File: config.mk
export PLATFORM = ihp-sg13g2
export DESIGN_NAME = coin_acceptor
export DESIGN_NICKNAME = d
export VERILOG_FILES = /design/src/rtl/vm_pkg.sv /design/src/rtl/coin_debounce.sv /design/src/rtl/coin_acceptor.sv
export SDC_FILE = /design/constraint.sdc
export NUM_CORES = 1
export LEC_CHECK = 0
export BUFFER_PORTS_ARGS = -buffer_cell sg13g2_buf_2
export CAP_MARGIN = 10
export CORE_MARGIN = 20
export CORE_UTILIZATION = 56
export DETAILED_ROUTE_END_ITERATION = 12
export GPL_ROUTABILITY_DRIVEN = 0
export PLACE_DENSITY = 0.81
export SYNTH_ARGS = -nofsm -noshare
export SYNTH_HDL_FRONTEND = slang
export SYNTH_SLANG_ARGS = --single-unit
export TNS_END_PERCENT = 50
File: constraint.sdc
create_clock -name clk -period 1.3 [get_ports clk]
set_input_delay 0.13 -clock clk [delete_from_list [all_inputs] [get_ports clk]]
set_output_delay 0.13 -clock clk [all_outputs]
set_load 0.02 [all_outputs]
File: src/rtl/vm_pkg.sv
// Shared coin definitions for the vending front end.
// coin_code_t is the 2-bit code presented to the vending FSM.
package vm_pkg;

  typedef enum logic [1:0] {
    COIN_NONE = 2'b00,
    COIN_5    = 2'b01,
    COIN_10   = 2'b10
  } coin_code_t;

endpackage

File: src/rtl/coin_debounce.sv
// Per-channel sensor conditioning: two-flop synchroniser, debounce counter and
// a one-cycle pulse on each rising edge of the debounced level.
// Ports:
//   clk  - clock
//   rst  - asynchronous active-low reset
//   raw  - raw asynchronous sensor line
//   rise - high for one cycle after the debounced level goes 0 -> 1
module coin_debounce
  import vm_pkg::*;
#(
  parameter int DEBOUNCE_CYCLES = 4
) (
  input  logic clk,
  input  logic rst,
  input  logic raw,
  output logic rise
);

  localparam int CW = $clog2(DEBOUNCE_CYCLES + 1);

  logic          meta;
  logic          sync;
  logic          deb;
  logic          deb_q;
  logic [CW-1:0] cnt;

  always_ff @(posedge clk or negedge rst) begin
    if (!rst) begin
      meta  <= 1'b0;
      sync  <= 1'b0;
      deb   <= 1'b0;
      deb_q <= 1'b0;
      cnt   <= '0;
    end else begin
      meta  <= raw;
      sync  <= meta;
      deb_q <= deb;
      if (sync != deb) begin
        if (cnt == CW'(DEBOUNCE_CYCLES - 1)) begin
          deb <= sync;
          cnt <= '0;
        end else begin
          cnt <= cnt + 1'b1;
        end
      end else begin
        cnt <= '0;
      end
    end
  end

  assign rise = deb & ~deb_q;

endmodule

File: src/rtl/coin_acceptor.sv
// Coin acceptor: turns two bouncy coin sensors into clean one-cycle coin codes,
// queued in a small FIFO and released while the consumer is ready.
// Ports:
//   clk, rst              - clock, asynchronous active-low reset
//   coin5_raw, coin10_raw - raw sensor lines (5rs, 10rs)
//   accept_en             - consumer ready; coins issue only while high
//   coin_code             - registered code: 00 none, 01 5rs, 10 10rs
//   reject                - one-cycle pulse on simultaneous insertion
//   overflow              - sticky, coin arrived while FIFO full
//   fifo_level            - number of queued coins
module coin_acceptor
  import vm_pkg::*;
#(
  parameter int DEBOUNCE_CYCLES = 4,
  parameter int FIFO_DEPTH      = 4,
  parameter int GAP_CYCLES      = 0
) (
  input  logic                        clk,
  input  logic                        rst,
  input  logic                        coin5_raw,
  input  logic                        coin10_raw,
  input  logic                        accept_en,
  output logic [1:0]                  coin_code,
  output logic                        reject,
  output logic                        overflow,
  output logic [$clog2(FIFO_DEPTH):0] fifo_level
);

  localparam int AW = $clog2(FIFO_DEPTH);
  localparam int LW = AW + 1;
  localparam int GW = (GAP_CYCLES > 0) ? $clog2(GAP_CYCLES + 1) : 1;

  logic          rise5;
  logic          rise10;
  logic          push;
  logic          full;
  logic          pop;
  logic          wr_en;
  logic          mem [FIFO_DEPTH];
  logic [AW-1:0] wr_ptr;
  logic [AW-1:0] rd_ptr;
  logic [GW-1:0] gap;
  coin_code_t    code_q;

  coin_debounce #(.DEBOUNCE_CYCLES(DEBOUNCE_CYCLES)) u_deb5 (
    .clk  (clk),
    .rst  (rst),
    .raw  (coin5_raw),
    .rise (rise5)
  );

  coin_debounce #(.DEBOUNCE_CYCLES(DEBOUNCE_CYCLES)) u_deb10 (
    .clk  (clk),
    .rst  (rst),
    .raw  (coin10_raw),
    .rise (rise10)
  );

  // Exactly one channel rising is a valid coin; both at once is ambiguous.
  // The pushed bit is 1 for 10rs, 0 for 5rs.
  assign push  = rise5 ^ rise10;
  assign full  = (fifo_level == LW'(FIFO_DEPTH));
  // Pop decisions use the pre-edge level, so a coin written this edge cannot
  // be issued before the next one.
  assign pop   = accept_en && (fifo_level != '0) && (gap == '0);
  assign wr_en = push && !full;

  always_ff @(posedge clk) begin
    if (wr_en) begin
      mem[wr_ptr] <= rise10;
    end
  end

  always_ff @(posedge clk or negedge rst) begin
    if (!rst) begin
      wr_ptr     <= '0;
      rd_ptr     <= '0;
      fifo_level <= '0;
      gap        <= '0;
      code_q     <= COIN_NONE;
      reject     <= 1'b0;
      overflow   <= 1'b0;
    end else begin
      reject <= rise5 & rise10;
      if (push && full) begin
        overflow <= 1'b1;
      end
      if (wr_en) begin
        wr_ptr <= wr_ptr + 1'b1;
      end
      if (pop) begin
        rd_ptr <= rd_ptr + 1'b1;
        code_q <= mem[rd_ptr] ? COIN_10 : COIN_5;
        gap    <= GW'(GAP_CYCLES);
      end else begin
        code_q <= COIN_NONE;
        if (gap != '0) begin
          gap <= gap - 1'b1;
        end
      end
      case ({wr_en, pop})
        2'b10:   fifo_level <= fifo_level + 1'b1;
        2'b01:   fifo_level <= fifo_level - 1'b1;
        default: fifo_level <= fifo_level;
      endcase
    end
  end

  assign coin_code = code_q;

endmodule

==> results of run 1 <==
kinds of logic (layout without fill, tap and decap cells):
family          Yosys count  after routing
flops                    29             29
mux                       7              7
other cells               1              4
simple gates             42             42
buf+inv                   7             38
compound gates            7              7
xor+xnor                 10             10
what timing repair did:
item                       in CTS  in global routing
setup endpoints to repair       0                  2
hold buffers                    2                  0
setup buffers                   0                  1
hold endpoints to repair        2                  0
flip-flops by register name, summed over array words and instances, names as in the netlist, 2 cells and up:
signal / count
wr_ptr: 2
coin_code: 2
mem: 4
u_deb5.cnt: 3
fifo_level: 3
u_deb10.cnt: 3
rd_ptr: 2
layer usage:
| metal | vias to the layer above | share of wire [%] | GRT usage (%) | wire, um |
|---|---|---|---|---|
| Metal1 | 434 | - | - | - |
| Metal2 | 370 | 57 | 13.0 | 1760 |
| Metal3 | 30 | 37 | 5.46 | 1160 |
| Metal4 | 2 | 5.6 | 0.138 | 172 |
| Metal5 | - | 0.16 | 0 | 5 |
synth_stat cells, drive strengths merged:
library cell and n:
dfrbpq 29, nor2 13, xnor2 9, mux2 6
nand2 6, nor2b 6, inv 4, nand4 4
a21oi 3, and4 3, buf 3, nand3 3
and2 2, nand2b 2, nor3 2, o21ai 2
a221oi 1, a22oi 1, mux4 1, nand3b 1
tiehi 1, xor2 1
final cells by class:
class	count	share of cell area, %
flip-flops and latches	29	56.4
repair buffers	22	7.93
multi-input cells	66	29.8
clock buffers	9	3.24
inverters	4	0.865
clock inverters	3	0.648
tie cells	4	1.15
cells in the final DEF (no fill, tap or decap), types with 2 or more instances in the layout:
cell,n
nand2_1,5
nor2b_1,5
tiehi,4
and4_1,3
dfrbpq_1,29
nand4_1,4
nor2_1,13
inv_1,7
o21ai_1,2
dlygate4sd3_1,2
and2_1,2
nor3_1,2
nand3_1,3
nand2b_1,2
mux2_1,3
a21oi_1,3
buf_2,21
mux2_2,3
buf_1,8
xnor2_1,9
power breakdown:
group          switching (uW)  internal, uW
logic                     394           427
registers                 159          1650
clock network             193           142
stage by stage:
stage | power [uW] | hold WS, ns | area [um2] | utilization [%] | setup WS, ns
after detailed placement | 2640 | 0.185 | 2380 | 62.6 | 0.0991
after global routing | 3120 | 0.108 | 2520 | 66.2 | 0.0138
after global placement | 2580 | 0.185 | 2380 | 62.6 | 0.171
after CTS | 2970 | 0.120 | 2510 | 66.0 | 0.0874
final | 2970 | 0.125 | 2520 | 66.2 | 0.111
after floorplan | 2450 | 0.162 | 2260 | - | 0.239
worst max path at each step:
stage | startpoint | end | slack, ns
finish | u_deb5.deb | fifo_level[1] | 0.11
global route | u_deb5.deb | fifo_level[2] | 0.01
CTS | u_deb5.deb | fifo_level[1] | 0.09
detailed placement | u_deb5.deb | fifo_level[1] | 0.1
global placement | u_deb5.deb | fifo_level[1] | 0.17
floorplan | u_deb10.deb | mem[1] | 0.24
critical path, stage by stage (launching register included):
cell and delay (ns):
dfrbpq_1 0.21, nor2b_1 0.20, xor2_1 0.23, buf_1 0.18
and4_1 0.20, a221oi_1 0.04
==> flow_summary.yaml, run 1 <==
hold_path:
  hold_path_class: "input pin to register"
  hold_path_startpoint: "accept_en"
  min_path_cells: 3
  min_to: "rd_ptr[1]"
setup_path:
  crit_arrival_ns: 1.28
  r2r-start: "u_deb5.deb"
  reg2regPathDepth: 5
  rr_endpoint: "fifo_level[1]"
  reg2reg_slack_ns: 0.11
  cp_data_required_time_ns: 1.39
  crit_fanout: 7
  cp-end-kind: "register"
  worstSetupPathType: "register to register"
  cp-start-kind: "register"
timing:
  rsz0062_at_grt: "no"
  tightest_slew_ns: 0.228
  period_share_pct: 91.5
  finalHoldViolCount: 0
  drv_fanout: 0
  finalSetupViolCount: 0
  fin_crit_ns: 1.19
  fmax_ghz: 0.841
  tns_ns: 0
  slew_headroom_pct: 90.9
  fin_worst_skew_ns: 0.00633
  slew_violations: 0
layout:
  num-fill-cells: 195
  layout.nets: 141
  fin_cells: 137
  num_antenna_cells: 0
  multi_input_area_um2: 749
  area_delta_synth_final_pct: 12.6
  seq_area_um2: 1420
  drive_gt1_share_pct: 19.0
global_route:
  grt_max_degree: 9
  grt_pass1_wl_mm: 5.02
  antenna_found_initial: 0
  gr-total-overflow: 0
  grt_usage_pct: 4.37
  grt_pass1_vias: 817
outcome:
  outcome: "completed"
die:
  core_um2: 3800
  die_y_um: 103
  tapCellCount: 0
  dieArea_um2: 10700
  die_w_um: 103
  ios: 12
  rows: 16
  start_util_pct: 58.8
routing:
  wl_mm: 3.09
  avgViaCountPerCell: 6.10
  firstDrtPassIters: 4
  drtIter0Drc: 67
  wl_per_cell_um: 22.6
  drtAntennaViolNets: 0
  vias: 836
  drc_errors: 0
clocking:
  post_cts_resized: 0
  clk_pin_slew_ns: 0.05
  cts_made_buffers: 9
  cts_tree: "built"
  htreeDepth: 3
  cts_root_buffer: "buf_2"
  numClockSinks: 29
  clock_latency_ns: 0.22
  clockBufferDepth: 2
job:
  cap_violations: 0
synth:
  synth_xor_area_share_pct: 6.49
  yosys.area.top_type: "dfrbpq_1"
  syn_area_per_cell_um2: 21.7
  synth_area_um2: 2240
  yosysUniqueCellTypes: 26
  synth_comb_area_leader: "simple AND/OR/NAND/NOR gates"
  synth.yosys.seq_area_share_pct: 63.5
  synth_mux_area_share_pct: 6.81
  yosysWarnings: 1
  synth-compound-area-share_pct: 3.16
  synth.area.top_cells: "dfrbpq_1 64%, xnor2_1 5.8%, nor2_1 4.2%"
  synth_seq_cells: 29
  synth-simple-area-share_pct: 17.0
  syn-instance-count: 103
  yosys.area.top_type_share_pct: 63.5
place:
  place_hpwl_mm: 2.43
  dp_cells: 122
  port-buffer-count: 11
pwr:
  leakage_uw: 0.0900
  vdd_drop_max_mv: 5.78
  powerDensity_nw_per_um2: 1180
(Power assumes the default switching activity.)
==> run 2: changes to the inputs <==
--- a/config.mk
+++ b/config.mk
@@ -12,6 +12,7 @@
 export DETAILED_ROUTE_END_ITERATION = 12
 export GPL_ROUTABILITY_DRIVEN = 0
 export PLACE_DENSITY = 0.81
+export REMOVE_ABC_BUFFERS = 1
 export SYNTH_ARGS = -nofsm -noshare
 export SYNTH_HDL_FRONTEND = slang
 export SYNTH_SLANG_ARGS = --single-unit
==> run 2 against run 1 <==
Effect of this change: routed wire length increased by 3.9%; worst hold slack better by 0.00081 ns; power grew 0.89%; cell count increased by 0.73%; utilization up 0.24 points; combinational power grew 3.9%; non-clock buffer count up 1; critical endpoint is now mem[2]; critical path type unchanged; sequential power about the same; flip-flop and latch count stayed put; count of clock-buffer cells in the layout did not move.
==> flow_summary.yaml, run 2 (synthesized netlist as in run 1, its figures left out) <==
routing:
  vias: 833
  wl_per_cell_um: 23.3
  wl_metal4_um: 66
  wl_metal2_mm: 1.88
  drc_errors: 0
  drtAntennaViolNets: 0
  metal3_length_mm: 1.27
  drtIter0Drc: 23
  wl_mm: 3.21
  avgViaCountPerCell: 6.04
  firstDrtPassIters: 3
timing:
  period_share_pct: 89.7
  setup_slack_ns: 0.134
  rsz0062_at_grt: "no"
  finalSetupViolCount: 0
  drv_fanout: 0
  finalHoldViolCount: 0
  slew_violations: 0
  fin_crit_ns: 1.17
  tns_ns: 0
  fmax_ghz: 0.858
  tightest_slew_ns: 0.219
  slew_headroom_pct: 91.3
  fin_worst_skew_ns: 0.00676
die:
  core_um2: 3800
  dieArea_um2: 10700
  rows: 16
  die_w_um: 103
  die_y_um: 103
  tapCellCount: 0
  start_util_pct: 58.8
  ios: 12
setup_path:
  worstSetupPathType: "register to register"
  crit_arrival_ns: 1.27
  slowest_delay_ns: 0.22
  cp_top_family: "simple AND/OR/NAND/NOR gates"
  critPathBufInv: 1
  cp-end-kind: "register"
  cp-start-kind: "register"
  crit_fanout: 7
  cp_data_required_time_ns: 1.40
  slowest_stage: "dfrbpq_1"
  worstPathCellList: "nor2b_1 -> xor2_1 -> buf_2 -> nand4_1 -> mux2_2"
pwr:
  comb_power_share_pct: 28.5
  total_power_uw: 3000
  p_switching_uw: 758
  p_clk_share_pct: 11.1
  power_frac_seq_pct: 60.4
  powerDensity_nw_per_um2: 1190
  netSwitchingFraction_pct: 25.3
  cell_internal_pwr_uw: 2240
  vdd_drop_max_mv: 11.1
  leakage_uw: 0.0929
global_route:
  antenna_found_initial: 0
  grt_pass1_vias: 844
  grt_usage_pct: 4.63
  gr-total-overflow: 0
  grt_pass1_wl_mm: 5.22
  grt_max_degree: 9
layout:
  drive_gt1_share_pct: 19.6
  final_cell_mix: "29 x dfrbpq_1, 22 x buf_2, 13 x nor2_1"
  largest_register_ffs: 4
  layout.nets: 142
  num-fill-cells: 180
  area_delta_synth_final_pct: 13.0
  final_core_util_pct: 66.5
  fin_cells: 138
  final_common_cell: "dfrbpq_1"
  num_antenna_cells: 0
  max_flop_register: "mem"
clocking:
  clk_pin_slew_ns: 0.05
  cts_made_buffers: 9
  htreeDepth: 3
  cts_root_buffer: "buf_2"
  clockBufferDepth: 2
  numClockSinks: 29
  clock_latency_ns: 0.22
  cts_tree: "built"
place:
  dp_cells: 123
  port-buffer-count: 11
  place_hpwl_mm: 2.36
  dp_slack_ns: 0.0681
outcome:
  outcome: "completed"
hold_path:
  hold_path_class: "input pin to asynchronous set/reset pin"
job:
  cap_violations: 0
## run 2: cell types whose count changed in the layout (fill, tap and decap cells not counted), sizes merged
cell  previous run  this run
buf             29        30
## run 2: cell type report
class	instances	area [um2]	share of cell area, %
inverters	4	21.8	0.861
clock buffers	9	81.6	3.23
clock inverters	3	16.3	0.646
multi-input cells	66	749	29.6
tie cells	4	29.0	1.15
flip-flops and latches	29	1420	56.2
repair buffers	23	209	8.26
## run 2: final timing paths
path / from / end / slack, ns / cells after the start
max in group asynchronous: rst / coin_code[0] / 0.76 / 3
min reg2reg: u_deb5.meta / u_deb5.sync / 0.19 / 0
min in group clk: accept_en / fifo_level[2] / 0.19 / 4
min: rst / fifo_level[2] / 0.13 / 1
max reg2reg: u_deb5.deb / mem[2] / 0.13 / 5
max: u_deb5.deb / mem[2] / 0.13 / 5
## run 2: timing repair
action | CTS | global route
hold buffers | 2 | 0
hold endpoints to repair | 2 | 0
setup buffers | 0 | 1
endpoints found under the setup margin | 0 | 5
resized for setup | 0 | 0
## run 2: worst reg2reg max path: stages, from the launching register on
cell	delay, ns
dfrbpq_1	0.22
nor2b_1	0.20
xor2_1	0.15
buf_2	0.13
nand4_1	0.16
mux2_2	0.18
## run 2: metrics by stage
step	hold WS, ns	area, um2
floorplan	0.162	2220
global placement	0.184	2390
detailed placement	0.184	2390
CTS	0.125	2520
global route	0.117	2530
finish	0.126	2530
## run 2: metal layers
metal   vias up  track usage, %  share of wire (%)
Metal4        0               0                2.1
Metal5        -               0                  0
Metal2      379            12.8                 59
Metal3       16            6.55                 39
Metal1      438               -                  -
## run 2: power groups by stage
| stage | Clock (uW) | Combinational (uW) | Sequential [uW] |
|---|---|---|---|
| finish | 334 | 853 | 1810 |
| global route | 385 | 926 | 1840 |
| CTS | 345 | 836 | 1810 |
| detailed placement | 0 | 827 | 1830 |
| global placement | 0 | 784 | 1810 |
| floorplan | 0 | 532 | 1850 |
==> run 3: changes to the inputs <==
==> constraint.sdc (replaced) <==
create_clock -name clk -period 1.2 [get_ports clk]
set_input_delay 0.12 -clock clk [delete_from_list [all_inputs] [get_ports clk]]
set_output_delay 0.12 -clock clk [all_outputs]
set_load 0.02 [all_outputs]
==> run 3 against run 2 <==
Effect of this change: register-to-register slack got worse by 0.04 ns; setup slack got worse by 0.039 ns; utilization increased by 0.57 points; clock skew about the same; clock power increased by 8.7%; sequential power increased by 8%; power increased by 8.8%; global-route usage decreased by 0.069 points; largest cell class unchanged.
==> flow_summary.yaml, run 3 (synthesized netlist as in run 1, its figures left out) <==
die:
  start_util_pct: 58.8
  core_um2: 3800
  die_y_um: 103
  rows: 16
  dieArea_um2: 10700
  ios: 12
  tapCellCount: 0
  die_w_um: 103
global_route:
  use_metal2_pct: 12.4
  grt_pass1_vias: 872
  grt_busiest_layer: "Metal2"
  grt_pass1_wl_mm: 5.15
  grt_max_degree: 9
  grt_util_metal3_pct: 6.65
  grt_usage_pct: 4.56
  antenna_found_initial: 0
  use_metal4_pct: 0
  gr-total-overflow: 0
hold_path:
  hold_path_class: "input pin to asynchronous set/reset pin"
layout:
  final_common_cell: "dfrbpq_1"
  max_flop_register: "mem"
  num_antenna_cells: 0
  area_delta_synth_final_pct: 13.9
  largest_register_ffs: 4
  layout.nets: 145
  final_cell_mix: "29 x dfrbpq_1, 22 x buf_2, 13 x nor2_1"
  drive_gt1_share_pct: 19.1
setup_path:
  critPathBufInv: 1
  startpoint: "u_deb5.deb"
  cp.depth: 5
  cp-start-kind: "register"
  worstPathCellList: "nor2b_1 -> xor2_1 -> buf_2 -> nand3_1 -> a221oi_1"
  slowest_delay_ns: 0.22
  worstSetupEndpoint: "fifo_level[1]"
  cp_top_family: "simple AND/OR/NAND/NOR gates"
  crit_arrival_ns: 1.18
  rr_endpoint: "fifo_level[1]"
  reg2reg_slack_ns: 0.1
  crit_fanout: 8
  worstSetupPathType: "register to register"
  cp_data_required_time_ns: 1.28
  r2r-start: "u_deb5.deb"
  reg2regPathDepth: 5
  slowest_stage: "dfrbpq_1"
  cp-end-kind: "register"
routing:
  wl_mm: 3.14
  drtIter0Drc: 67
  drc_errors: 0
  firstDrtPassIters: 4
  metal3_length_mm: 1.30
  vias: 852
  wl_metal4_um: 104
  wl_per_cell_um: 22.3
  drtAntennaViolNets: 0
  avgViaCountPerCell: 6.04
  wl_metal2_mm: 1.74
timing:
  finalSetupViolCount: 0
  setup_slack_ns: 0.0955
  tns_ns: 0
  slew_violations: 0
  slew_headroom_pct: 91.4
  rsz0062_at_grt: "no"
  tightest_slew_ns: 0.215
  fin_worst_skew_ns: 0.00636
  drv_fanout: 0
  fmax_ghz: 0.905
  finalHoldViolCount: 0
  period_share_pct: 92.0
  fin_crit_ns: 1.10
clocking:
  htreeDepth: 3
  clockBufferDepth: 2
  cts_tree: "built"
  numClockSinks: 29
  clk_pin_slew_ns: 0.05
  clock_latency_ns: 0.22
  cts_made_buffers: 9
  cts_root_buffer: "buf_2"
pwr:
  total_power_uw: 3260
  powerDensity_nw_per_um2: 1280
  vdd_drop_max_mv: 9.19
  leakage_uw: 0.0929
job:
  cap_violations: 0
place:
  dp_slack_ns: 0.0593
  place_hpwl_mm: 2.43
  port-buffer-count: 11
outcome:
  outcome: "completed"
-- run 3: layer usage --
metal	vias to the layer above	share of wire [%]
Metal1	445	-
Metal3	13	41
Metal5	-	0
Metal4	0	3.3
Metal2	394	55
-- run 3: worst min path at each step --
stage	endpoint	cells past startpoint	from	slack [ns]
final	rd_ptr[0]	1	rst	0.14
after detailed placement	u_deb5.sync	0	u_deb5.meta	0.18
after global routing	rd_ptr[0]	1	rst	0.11
after floorplan	u_deb10.meta	0	coin10_raw	0.15
after CTS	rd_ptr[0]	1	rst	0.14
after global placement	u_deb5.sync	0	u_deb5.meta	0.19
-- run 3: power by group --
group	switching, uW	internal (uW)
Combinational	451	492
Clock	209	154
Sequential	162	1790
-- run 3: per-stage QoR --
stage / cells / area [um2] / hold slack [ns] / utilization, %
6_report: 141 / 2550 / 0.140 / 67.0
3_5_place_dp: 126 / 2410 / 0.184 / 63.4
3_3_place_gp: 126 / 2410 / 0.185 / 63.4
5_1_grt: 141 / 2550 / 0.115 / 67.0
2_1_floorplan: 103 / 2220 / 0.152 / -
4_1_cts: 140 / 2540 / 0.143 / 66.8
-- run 3: layout make-up --
class | count | area (um2)
clock buffer | 9 | 81.6
clock inverter | 3 | 16.3
fill | 177 | 1250
inverter | 4 | 21.8
multi-input combinational | 66 | 749
sequential | 29 | 1420
tie | 4 | 29.0
timing repair buffer | 26 | 230
-- run 3: timing repair --
| item | in CTS | in global routing |
|---|---|---|
| hold buffers | 2 | 0 |
| endpoints found under the hold margin | 2 | 0 |
| setup buffers | 0 | 1 |
| setup endpoints to repair | 0 | 5 |
| gates resized for setup | 0 | 1 |
